==> config.mk <==
export PLATFORM = ihp-sg13g2
export DESIGN_NAME = vram_scroller
export DESIGN_NICKNAME = d
export VERILOG_FILES = /design/src/rtl/vram_scroller_pkg.sv /design/src/rtl/vram_addr_gen.sv /design/src/rtl/vram_scroller.sv
export SDC_FILE = /design/constraint.sdc
export NUM_CORES = 1
export LEC_CHECK = 0
export BUFFER_PORTS_ARGS = -buffer_cell sg13g2_buf_2
export CORE_UTILIZATION = 55
export CTS_CLUSTER_SIZE = 6
export DETAILED_ROUTE_END_ITERATION = 12
export PLACE_DENSITY = 0.81
export SLEW_MARGIN = 10
export SYNTH_ARGS = -nofsm -noshare
export SYNTH_HDL_FRONTEND = slang
export SYNTH_SLANG_ARGS = --single-unit
==> constraint.sdc <==
create_clock -name wb_clk_i -period 2.8 [get_ports wb_clk_i]
set_input_delay 0.7 -clock wb_clk_i [delete_from_list [all_inputs] [get_ports wb_clk_i]]
set_output_delay 0.7 -clock wb_clk_i [all_outputs]
set_load 0.02 [all_outputs]
==> src/rtl/vram_scroller_pkg.sv <==
// Shared constants, command/state encodings and command validation for the
// text-mode VRAM scroller.
package vram_scroller_pkg;

  localparam int ROWS_MAX      = 38;
  localparam int CHARS_PER_ROW = 80;

  typedef enum logic [1:0] {
    OP_SCROLL     = 2'b00,
    OP_CLR_ROW    = 2'b01,
    OP_CLR_REGION = 2'b10,
    OP_RSVD       = 2'b11
  } cmd_op_t;

  typedef enum logic [2:0] {
    ST_IDLE    = 3'd0,
    ST_RD      = 3'd1,
    ST_RD_WAIT = 3'd2,
    ST_WR      = 3'd3,
    ST_WR_WAIT = 3'd4,
    ST_NEXT    = 3'd5,
    ST_FIN     = 3'd6
  } state_t;

  // A single-row clear only looks at top_row; region commands need an
  // ordered region that lies inside the screen.
  function automatic logic cmd_is_bad(input cmd_op_t op, input logic [5:0] top,
                                      input logic [5:0] bot);
    logic bad;
    case (op)
      OP_CLR_ROW:               bad = (top >= 6'(ROWS_MAX));
      OP_SCROLL, OP_CLR_REGION: bad = (top > bot) || (bot >= 6'(ROWS_MAX));
      default:                  bad = 1'b1;
    endcase
    return bad;
  endfunction

endpackage

==> src/rtl/vram_addr_gen.sv <==
// Row/word position counters and the matching byte addresses of the
// destination word (row r) and the scroll source word (row r+1).
module vram_addr_gen
  import vram_scroller_pkg::*;
#(
  parameter logic [15:0] BASE_ADR  = 16'h0000,
  parameter int          ROW_WORDS = 40
) (
  input  logic        clk,
  input  logic        rst,
  input  logic        load,
  input  logic [5:0]  load_row,
  input  logic        inc,
  output logic [5:0]  row,
  output logic [5:0]  word,
  output logic        last_word,
  output logic [15:0] dst_adr,
  output logic [15:0] src_adr
);

  logic [5:0]  row_reg;
  logic [5:0]  word_reg;
  logic [15:0] row_off;
  logic [15:0] word_off;

  assign row       = row_reg;
  assign word      = word_reg;
  assign last_word = (word_reg == 6'(ROW_WORDS - 1));

  // r*80 = r*64 + r*16; word k sits at byte offset 2k. All sums wrap at 16 bits.
  assign row_off  = ({10'd0, row_reg} << 6) + ({10'd0, row_reg} << 4);
  assign word_off = {9'd0, word_reg, 1'b0};
  assign dst_adr  = BASE_ADR + row_off + word_off;
  assign src_adr  = dst_adr + 16'(CHARS_PER_ROW);

  // Word counter walks a row, then rolls over into the next row.
  always_ff @(posedge clk or posedge rst) begin
    if (rst) begin
      row_reg  <= '0;
      word_reg <= '0;
    end else if (load) begin
      row_reg  <= load_row;
      word_reg <= '0;
    end else if (inc) begin
      if (last_word) begin
        word_reg <= '0;
        row_reg  <= row_reg + 6'd1;
      end else begin
        word_reg <= word_reg + 6'd1;
      end
    end
  end

endmodule

==> src/rtl/vram_scroller.sv <==
// Wishbone-master text scroller: scrolls a row region up by one row or clears
// rows with a fill character, one 16-bit bus cycle per word.
module vram_scroller
  import vram_scroller_pkg::*;
#(
  parameter logic [15:0] BASE_ADR  = 16'h0000,
  parameter int          ROW_WORDS = 40
) (
  input  logic        wb_clk_i,
  input  logic        wb_rst_i,
  input  logic        cmd_valid,
  output logic        cmd_ready,
  input  logic [1:0]  cmd_op,
  input  logic [5:0]  top_row,
  input  logic [5:0]  bot_row,
  input  logic [7:0]  fill_char,
  output logic        done,
  output logic        err,
  output logic [15:0] m_adr_o,
  output logic [15:0] m_dat_o,
  input  logic [15:0] m_dat_i,
  output logic [1:0]  m_sel_o,
  output logic        m_we_o,
  output logic        m_cyc_o,
  output logic        m_stb_o,
  input  logic        m_ack_i
);

  state_t      state_reg, state_next;
  cmd_op_t     op_reg, op_next;
  logic [5:0]  top_reg, top_next;
  logic [5:0]  bot_reg, bot_next;
  logic [7:0]  fill_reg, fill_next;
  logic        bad_reg, bad_next;
  logic [15:0] data_reg, data_next;
  logic        cyc_reg, cyc_next;
  logic        stb_reg, stb_next;
  logic        we_reg, we_next;
  logic [1:0]  sel_reg, sel_next;
  logic [15:0] adr_reg, adr_next;
  logic [15:0] dat_reg, dat_next;
  logic        done_reg, done_next;
  logic        err_reg, err_next;

  logic        ctr_load, ctr_inc;
  logic [5:0]  row, word;
  logic        last_word;
  logic [15:0] dst_adr, src_adr;
  logic        copy_phase;
  logic        is_last;

  vram_addr_gen #(
    .BASE_ADR (BASE_ADR),
    .ROW_WORDS(ROW_WORDS)
  ) u_addr_gen (
    .clk      (wb_clk_i),
    .rst      (wb_rst_i),
    .load     (ctr_load),
    .load_row (top_row),
    .inc      (ctr_inc),
    .row      (row),
    .word     (word),
    .last_word(last_word),
    .dst_adr  (dst_adr),
    .src_adr  (src_adr)
  );

  // A scroll copies rows until the counter reaches bot_row, which is then filled.
  assign copy_phase = (op_reg == OP_SCROLL) && (row != bot_reg);
  assign is_last    = last_word &&
                      (row == ((op_reg == OP_CLR_ROW) ? top_reg : bot_reg));

  assign cmd_ready = (state_reg == ST_IDLE);
  assign m_cyc_o   = cyc_reg;
  assign m_stb_o   = stb_reg;
  assign m_we_o    = we_reg;
  assign m_sel_o   = sel_reg;
  assign m_adr_o   = adr_reg;
  assign m_dat_o   = dat_reg;
  assign done      = done_reg;
  assign err       = err_reg;

  // Next-state and registered-output logic; bus outputs only change on edges.
  always_comb begin
    state_next = state_reg;
    op_next    = op_reg;
    top_next   = top_reg;
    bot_next   = bot_reg;
    fill_next  = fill_reg;
    bad_next   = bad_reg;
    data_next  = data_reg;
    cyc_next   = cyc_reg;
    stb_next   = stb_reg;
    we_next    = we_reg;
    sel_next   = sel_reg;
    adr_next   = adr_reg;
    dat_next   = dat_reg;
    done_next  = 1'b0;
    err_next   = 1'b0;
    ctr_load   = 1'b0;
    ctr_inc    = 1'b0;
    case (state_reg)
      ST_IDLE: begin
        if (cmd_valid) begin
          op_next    = cmd_op_t'(cmd_op);
          top_next   = top_row;
          bot_next   = bot_row;
          fill_next  = fill_char;
          bad_next   = cmd_is_bad(cmd_op_t'(cmd_op), top_row, bot_row);
          ctr_load   = 1'b1;
          state_next = ST_NEXT;
        end
      end
      ST_NEXT: begin
        if (bad_reg) begin
          done_next  = 1'b1;
          err_next   = 1'b1;
          state_next = ST_FIN;
        end else begin
          state_next = copy_phase ? ST_RD : ST_WR;
        end
      end
      ST_RD: begin
        cyc_next   = 1'b1;
        stb_next   = 1'b1;
        we_next    = 1'b0;
        sel_next   = 2'b11;
        adr_next   = src_adr;
        state_next = ST_RD_WAIT;
      end
      ST_RD_WAIT: begin
        if (m_ack_i) begin
          data_next  = m_dat_i;
          cyc_next   = 1'b0;
          stb_next   = 1'b0;
          sel_next   = 2'b00;
          state_next = ST_WR;
        end
      end
      ST_WR: begin
        cyc_next   = 1'b1;
        stb_next   = 1'b1;
        we_next    = 1'b1;
        sel_next   = 2'b11;
        adr_next   = dst_adr;
        dat_next   = copy_phase ? data_reg : {fill_reg, fill_reg};
        state_next = ST_WR_WAIT;
      end
      ST_WR_WAIT: begin
        if (m_ack_i) begin
          cyc_next = 1'b0;
          stb_next = 1'b0;
          we_next  = 1'b0;
          sel_next = 2'b00;
          if (is_last) begin
            done_next  = 1'b1;
            state_next = ST_FIN;
          end else begin
            ctr_inc    = 1'b1;
            state_next = ST_NEXT;
          end
        end
      end
      ST_FIN:  state_next = ST_IDLE;
      default: state_next = ST_IDLE;
    endcase
  end

  // State and output registers; reset aborts any bus cycle immediately.
  always_ff @(posedge wb_clk_i or posedge wb_rst_i) begin
    if (wb_rst_i) begin
      state_reg <= ST_IDLE;
      op_reg    <= OP_SCROLL;
      top_reg   <= '0;
      bot_reg   <= '0;
      fill_reg  <= '0;
      bad_reg   <= 1'b0;
      data_reg  <= '0;
      cyc_reg   <= 1'b0;
      stb_reg   <= 1'b0;
      we_reg    <= 1'b0;
      sel_reg   <= 2'b00;
      adr_reg   <= '0;
      dat_reg   <= '0;
      done_reg  <= 1'b0;
      err_reg   <= 1'b0;
    end else begin
      state_reg <= state_next;
      op_reg    <= op_next;
      top_reg   <= top_next;
      bot_reg   <= bot_next;
      fill_reg  <= fill_next;
      bad_reg   <= bad_next;
      data_reg  <= data_next;
      cyc_reg   <= cyc_next;
      stb_reg   <= stb_next;
      we_reg    <= we_next;
      sel_reg   <= sel_next;
      adr_reg   <= adr_next;
      dat_reg   <= dat_next;
      done_reg  <= done_next;
      err_reg   <= err_next;
    end
  end

endmodule

== Yosys cells after proc, flatten, opt, wreduce, memory -nomap -nowiden ==
Cells that the tools add are included.
Cells by class
  add/sub/neg operators: 5
  magnitude comparators: 3
  equal/unequal tests: 15
  mux-type cells: 32
  reductions and logical operators: 20
Operators with widths (number)
  $mux W6: 7
  $pmux W16 S2: 1
  $pmux W3 S6: 1
  $add A16 B7 Y16: 1
  $add A16 B7 Y16 const B: 1
  $mux W16: 1
  $add A12 B10 Y13: 1
  $add A6 B1 Y6 const B: 2
  $ge A6 B6 Y1 const B: 2
  $mux W3: 4
  $mux W1: 10
  $reduce_and A2 Y1: 5
  $reduce_bool A2 Y1: 4
  $eq A3 B2 Y1 const B: 2
  $eq A3 B3 Y1 const B: 2
  $eq A6 B6 Y1: 1
  $eq A6 B6 Y1 const B: 1
  $gt A6 B6 Y1: 1
  $mux W2: 3
  $ne A2 B2 Y1 const B: 3
  $ne A6 B6 Y1: 1
  $pmux W1 S2: 3
  $reduce_or A2 Y1: 3
  $eq A2 B1 Y1 const B: 2
  other kinds (11): 13
Storage, ports and cells
  bits in registers: 92
  input bits: 42

== Depth between registers and ports, before layout ==
Gate-level depths: netlist of run 1.
  depth after elaboration: 9
  depth in mapped cells: 9

== Hierarchy ==
From an unflattened synthesis of run 1, not the netlist that was laid out.
Second synthesis, totals
  cells, all modules: 571
  area total of the unflattened synthesis: 9626.9 µm²
Modules (own cells, without submodules)
  vram_scroller: instances 1, cells an instance 356, area each 6943.5 µm², seq. area each 3821.1 µm²
  vram_addr_gen: instances 1, cells an instance 215, area each 2683.4 µm², seq. area each 587.9 µm²

== Worst setup path before layout of run 1 ==
Ideal clock, no wire load.
  kind: input to register
  start point: input m_ack_i
  end point: register data_reg[10]
  library setup time: 0.122 ns
  arrival time: 1.363 ns
  slack: 1.315 ns
  cell stages on the path: 5
  path buffers: 2
  cells stage by stage: nand2_1 -> nor3_1 -> buf_1 -> buf_2 -> mux2_1
Between the ends
  cells in the longest elaborated chain, start to end: 1
RTL lines
  from (decl): RTL line vram_scroller.sv:26  | input logic m_ack_i
  $reduce_and A2 Y1 (no source line)
  to (signal assigned): RTL line vram_scroller.sv:194  | data_reg <= data_next;
  to (decl): RTL line vram_scroller.sv:35  | logic [15:0] data_reg, data_next;
No other way between the ends.
A chain may end at the register's enable or synchronous reset.

== Worst setup path after layout of run 1 ==
  start point: register state_reg[2]
  end point: output cmd_ready
Between the ends
  cells in the longest elaborated chain, start to end: 1
RTL lines
  from (decl): RTL line vram_scroller.sv:29  | state_t state_reg, state_next;
  from (signal assigned): RTL line vram_scroller.sv:188  | state_reg <= state_next;
  $logic_not A3 Y1: RTL line vram_scroller.sv:73  | assign cmd_ready = (state_reg == ST_IDLE);
  to (decl): RTL line vram_scroller.sv:12  | output logic cmd_ready,
No other way between the ends.

==> key figures, run 1 <==
Outcome
  – Status: finished with violations
  – Failing checks: max-fanout violations

Power
  – Clock share of power: 13.6%
  – Internal power: 3.92 mW
  – Net Switching: 1.72 mW
  – Leakage dissipation: 430 nW
  – Total power: 5.64 mW
  – Pwr Density: 557 nW/um^2
  – Switching share of power: 30.4%
  – Reg power frac: 47.9%
  – Combinational share of power: 38.4%
  – Max VDD drop: 5.04 mV

Setup path
  – Reg2Reg Depth: 8
  – CP Max Fanout: 5
  – Critical Path RT: 2.10 ns
  – Crit. End Element: primary output
  – Worst r2r src: u_addr_gen.row[2]$_DFFE_PP0P_
  – Worst reg2reg setup slack: 1.12 ns
  – RR Endpoint: m_adr_o[10]$_DFFE_PP0P_
  – Startpoint Class: flop
  – Crit path kind: reg2out
  – CP arrival: 1.04 ns

STA
  – Worst Setup Slack, final: 1.06 ns
  – Pins over their fanout limit: 1
  – FMAX: 575 MHz
  – Final TNS setup: 0 ns
  – WHS: 0.284 ns
  – Relative slew margins: 87.4%
  – Worst Skew: 0.00524 ns
  – RSZ-0062 raised after global routing: false
  – Final setup violation count: 0
  – Max Slew Vio Count: 0
  – Final period utilization: 62.1%
  – Actual slew at the worst max-slew pin: 0.315 ns
  – Endpoints failing hold: 0
  – Fin crit period: 1.74 ns

GRT
  – Remaining Overflow, GRT: 0
  – First-pass GRT wire length: 27700 um
  – Overall routing resource usage: 8.98%
  – Largest net degree at the start of global routing: 17
  – Vias in the first global route: 4208
  – Initial antenna violation count: 0

Clocking
  – Clock Sinks: 86
  – Clock buffer depth: 2
  – Post-CTS Hold Fix Bufs: 0
  – CTS buffer count: 17
  – TritonCTS clock tree: built
  – Post-CTS Resized: 0
  – Root buf cell: buf_4
  – Post-CTS setup buffer count: 0
  – Clk slew on worst S/H paths: 0.03 ns
  – Worst skew pair latency: 0.33 ns
  – H-tree levels: 4

Yosys
  – Syn avg cell area: 17.6 sq um
  – Warnings, synthesis: 1
  – Gate Count Post-Synth: 518
  – Post-Syn Area: 9130 sq um
  – Post-synthesis mux area share: 14.5%
  – XOR/XNOR Fraction of Synth Area: 3.81%
  – Synth unique cells: 36
  – Combinational family with the most area after synthesis: simple AND/OR/NAND/NOR gates
  – Seq cells post-synth: 86
  – Complex-gate fraction of the synthesized area: 9.44%
  – Simple-gate portion of the synthesized area: 18.7%
  – Seq/Total Area, Yosys: 46.1%

Final layout
  – Final instance area: 10100 sq um
  – Antenna diode count: 0
  – Layout cell share with drive strength beyond 1: 15.8%
  – Finished Layout Cells: 634
  – Layout net count: 668
  – Utilization after layout: 63.3%
  – Syn-to-layout area delta: 10.9%

Detailed routing
  – ANT nets after route: 0
  – Post-Route WL: 17300 um
  – Drt pass-1 iters: 4
  – Wl on Metal2: 9160 um
  – Via count: 4113
  – DR iter-0 viols: 270
  – Metal3 wire len: 7550 um
  – WL/cell: 27.3 um
  – DRC: 0
  – Metal4 routed WL: 617 um
  – Vias per cell: 6.49

Place
  – HPWL after DPL: 13400 um
  – Dpl cell area: 9680 sq um
  – Post-Place Setup Slack: 1.04 ns
  – # port buffers: 77
  – Placer Congestion: 0.473
  – Placed Cells: 607

Die
  – Die ar.: 26800 sq um
  – Die Wd: 164 um
  – Die height: 164 um
  – Initial core utilization: 57.1%
  – I/O pin count: 82
  – Rows: 33
  – Core box area: 16000 sq um
  – Well-Tap Cells: 0

Hold path
  – Worst Hold End: m_adr_o[2]$_DFFE_PP0P_
  – Hold_sp: m_adr_o[2]$_DFFE_PP0P_
  – Worst Hold Depth: 2
  – Hold Path Class: reg2reg

Flow run
  – Max Cap Violations: 0
==> how the worst max path moves through the flow <==
stage / start / to / slack, ns / cells past startpoint
after floorplan: wb_rst_i / bad_reg$_DFFE_PP0P_ / 0.40 / 1
after global placement: cmd_valid / u_addr_gen.row[4]$_DFFE_PP0P_ / 1.13 / 7
after detailed placement: cmd_valid / u_addr_gen.row[4]$_DFFE_PP0P_ / 1.04 / 7
after CTS: state_reg[2]$_DFFE_PP0P_ / cmd_ready / 1.04 / 2
after global routing: state_reg[2]$_DFFE_PP0P_ / cmd_ready / 0.96 / 2
final: state_reg[2]$_DFFE_PP0P_ / cmd_ready / 1.06 / 2
==> layer usage <==
layer | part of all wire [%] | vias up | GRT usage [%]
Metal1 | - | 2111 | -
Metal2 | 53 | 1893 | 23.3
Metal3 | 44 | 109 | 13.5
Metal4 | 3.6 | 0 | 0.188
Metal5 | 0 | - | 0
==> cell families (layout without fill, tap and decap cells) <==
family | after synthesis | after routing
simple gates | 185 | 185
xor+xnor | 24 | 24
compound gates | 85 | 85
other cells | 1 | 4
flops | 86 | 86
mux | 73 | 73
buf+inv | 64 | 177
==> synthesized netlist by cell type, drive strengths merged <==
cell type	count	area share, %
nor2	32	2.6
nand3b	3	0.42
xor2	3	0.48
a21o	7	0.97
nor3	17	1.8
nor4	7	0.83
inv	18	1.1
xnor2	21	3.3
or2	2	0.20
nand3	27	2.7
o21ai	38	3.8
or4	5	0.79
nand2b	12	1.2
nor2b	11	1.1
a21oi	24	2.4
or3	5	0.70
and3	6	0.83
and2	10	0.99
dfrbpq	86	46
nand2	32	2.6
a221oi	10	1.6
nand4	15	1.8
and4	1	0.16
buf	46	6.3
mux2	73	15
tielo	1	0.079
a22oi	6	0.71
==> cells in the final DEF (no fill, tap or decap), types with 6 or more instances in the layout <==
cell / count
a21o_1: 7
a21oi_1: 24
a221oi_1: 10
a22oi_1: 6
and2_1: 10
buf_1: 55
buf_2: 77
buf_8: 16
dfrbpq_1: 86
inv_1: 28
mux2_1: 73
nand2_1: 30
nand2b_1: 12
nand3_1: 27
nand4_1: 15
nor2_1: 31
nor2b_1: 10
nor3_1: 16
nor4_1: 7
o21ai_1: 38
xnor2_1: 21
==> cell type report <==
cell class              count  area [sq um]
fillers                   796          5860
multi-input cells         367          4240
flip-flops and latches     86          4210
repair buffers            132          1100
clock buffers              17           392
inverters                  18          98.0
clock inverters            10          54.4
tie cells                   4          29.0
==> worst max-delay path: stages (launching register included) <==
cell	delay (ns)
dfrbpq_1	0.22
nor3_1	0.30
buf_2	0.19
==> power groups by stage <==
stage               logic, mW  registers [mW]  clock network (mW)
global route             2.37            2.75               0.832
finish                   2.17            2.70               0.768
CTS                      2.16            2.70               0.780
detailed placement       2.14            2.72                   0
global placement         2.08            2.70                   0
floorplan                1.63            2.75                   0
Power figures use the tool's default switching activity.
==> inputs of run 2 (changes only) <==
--- a/config.mk
+++ b/config.mk
@@ -6,10 +6,10 @@
 export NUM_CORES = 1
 export LEC_CHECK = 0
 export BUFFER_PORTS_ARGS = -buffer_cell sg13g2_buf_2
-export CORE_UTILIZATION = 55
+export CORE_UTILIZATION = 52
 export CTS_CLUSTER_SIZE = 6
 export DETAILED_ROUTE_END_ITERATION = 12
-export PLACE_DENSITY = 0.81
+export PLACE_DENSITY = 0.8
 export SLEW_MARGIN = 10
 export SYNTH_ARGS = -nofsm -noshare
 export SYNTH_HDL_FRONTEND = slang
==> constraint.sdc (replaced) <==
create_clock -name wb_clk_i -period 1.5 [get_ports wb_clk_i]
set_input_delay 0.375 -clock wb_clk_i [delete_from_list [all_inputs] [get_ports wb_clk_i]]
set_output_delay 0.375 -clock wb_clk_i [all_outputs]
set_load 0.02 [all_outputs]
==> run 2 against run 1 <==
Effect of this change: the run still ends with max-fanout violations unresolved; global-route usage is 0.36 points lower; sequential share of layout area is 1.3 points lower; first-iteration DRC count is 0.37% lower; routed wire length is 1.6% higher; sequential power is 87% higher; die area is 4.5% higher; total power is 90% higher; count of clock-buffer cells in the layout stayed put; setup slack worse by 0.98 ns; critical path type is now reg2reg; highest routed layer unchanged.
==> key figures, run 2 (same netlist as run 1, synthesis figures left out) <==
Setup path
  – Crit. End Element: flop
  – CP arrival: 1.61 ns
  – Critical Path RT: 1.70 ns
  – Crit path kind: reg2reg
  – CP Max Fanout: 8
  – Startpoint Class: flop

Place
  – Placer Congestion: 0.479
  – HPWL after DPL: 14000 um
  – Dpl cell area: 9960 sq um
  – Post-Place Setup Slack: 0.0378 ns
  – # port buffers: 77

Die
  – Initial core utilization: 53.8%
  – Die height: 168 um
  – Die ar.: 28100 sq um
  – Core box area: 17000 sq um
  – Rows: 34
  – Die Wd: 168 um
  – Well-Tap Cells: 0
  – I/O pin count: 82

Detailed routing
  – WL/cell: 26.6 um
  – Post-Route WL: 17600 um
  – DRC: 0
  – DR iter-0 viols: 269
  – ANT nets after route: 0
  – Via count: 4237
  – Drt pass-1 iters: 4
  – Vias per cell: 6.41

STA
  – Final period utilization: 94.5%
  – Final TNS setup: 0 ns
  – Fin crit period: 1.42 ns
  – Max Slew Vio Count: 0
  – WHS: 0.230 ns
  – RSZ-0062 raised after global routing: false
  – Worst Skew: 0.00786 ns
  – Endpoints failing hold: 0
  – Worst Setup Slack, final: 0.0820 ns
  – Actual slew at the worst max-slew pin: 0.336 ns
  – Relative slew margins: 86.6%
  – Final setup violation count: 0
  – FMAX: 705 MHz
  – Pins over their fanout limit: 1

Final layout
  – Final instance area: 10500 sq um
  – Antenna diode count: 0
  – Most frequent cells in the layout: buf_2, dfrbpq_1, mux2_1, buf_1, o21ai_1
  – Filler instances: 875
  – Syn-to-layout area delta: 14.5%
  – Layout cell share with drive strength beyond 1: 18.5%
  – Layout net count: 695
  – Most common cell after layout, fill and taps aside: buf_2

Outcome
  – Failing checks: max-fanout violations
  – Status: finished with violations

Clocking
  – Clock buffer depth: 2
  – TritonCTS clock tree: built
  – CTS buffer count: 17
  – Root buf cell: buf_4
  – Clk slew on worst S/H paths: 0.04 ns
  – Post-CTS Hold Fix Bufs: 0
  – Clock Sinks: 86
  – Worst skew pair latency: 0.34 ns
  – H-tree levels: 4

Power
  – Pwr Density: 1020 nW/um^2
  – Total power: 10.7 mW
  – Leakage dissipation: 471 nW
  – Max VDD drop: 13.6 mV

GRT
  – Initial antenna violation count: 0
  – Vias in the first global route: 4246
  – Overall routing resource usage: 8.62%
  – Largest net degree at the start of global routing: 17
  – Remaining Overflow, GRT: 0
  – First-pass GRT wire length: 28000 um

Flow run
  – Max Cap Violations: 0

Hold path
  – Hold Path Class: in2reg
[run 2: repair_timing]
| item | CTS | global route |
|---|---|---|
| resized for setup | 0 | 9 |
| setup buffers | 0 | 3 |
| endpoints found under the setup margin | 0 | 12 |
[run 2: path summary, 6_finish.rpt]
kind	start	end	slack [ns]	depth (start not counted)
max	u_addr_gen.word[0]$_DFFE_PP0P_	state_reg[1]$_DFFE_PP0P_	0.08	7
max in group asynchronous	wb_rst_i	m_adr_o[8]$_DFFE_PP0P_	0.80	4
max reg2reg	u_addr_gen.word[0]$_DFFE_PP0P_	state_reg[1]$_DFFE_PP0P_	0.08	7
min in group asynchronous	wb_rst_i	m_dat_o[10]$_DFFE_PP0P_	0.32	2
min reg2reg	m_adr_o[2]$_DFFE_PP0P_	m_adr_o[2]$_DFFE_PP0P_	0.28	2
min	m_dat_i[15]	data_reg[15]$_DFFE_PP0P_	0.23	2
[run 2: cell type report]
type | instances | area (sq um) | share of cell area (%)
repair buffers | 159 | 1410 | 13.5
flip-flops and latches | 86 | 4220 | 40.3
multi-input cells | 367 | 4250 | 40.7
inverters | 18 | 102 | 0.971
clock inverters | 10 | 54.4 | 0.520
clock buffers | 17 | 392 | 3.75
tie cells | 4 | 29.0 | 0.278
[run 2: power by group]
| group | total (mW) | switching (mW) | internal, mW |
|---|---|---|---|
| combinational | 4.25 | 2.19 | 2.07 |
| clock | 1.42 | 0.593 | 0.824 |
| sequential | 5.05 | 0.467 | 4.58 |
| total | 10.7 | 3.25 | 7.47 |
[run 2: metal layers]
layer	vias up	global-route usage [%]	wire length [um]
Metal4	0	0	592
Metal3	111	12.8	7510
Metal1	2161	-	-
Metal2	1965	22.9	9510
Metal5	-	0	0
[run 2: through the flow]
| stage | instances | utilization [%] |
|---|---|---|
| final | 661 | 61.7 |
| after detailed placement | 631 | 58.7 |
| after CTS | 658 | 61.3 |
| after global placement | 631 | 58.7 |
| after floorplan | 521 | - |
| after global routing | 661 | 61.7 |
[run 2: worst max-delay path, cell delays in order, from the launching register on]
cell and delay, ns:
dfrbpq_1 0.24, and3_1 0.21, nand3_1 0.14, a221oi_1 0.15, and4_1 0.20, buf_4 0.12
a22oi_1 0.07, a221oi_1 0.14
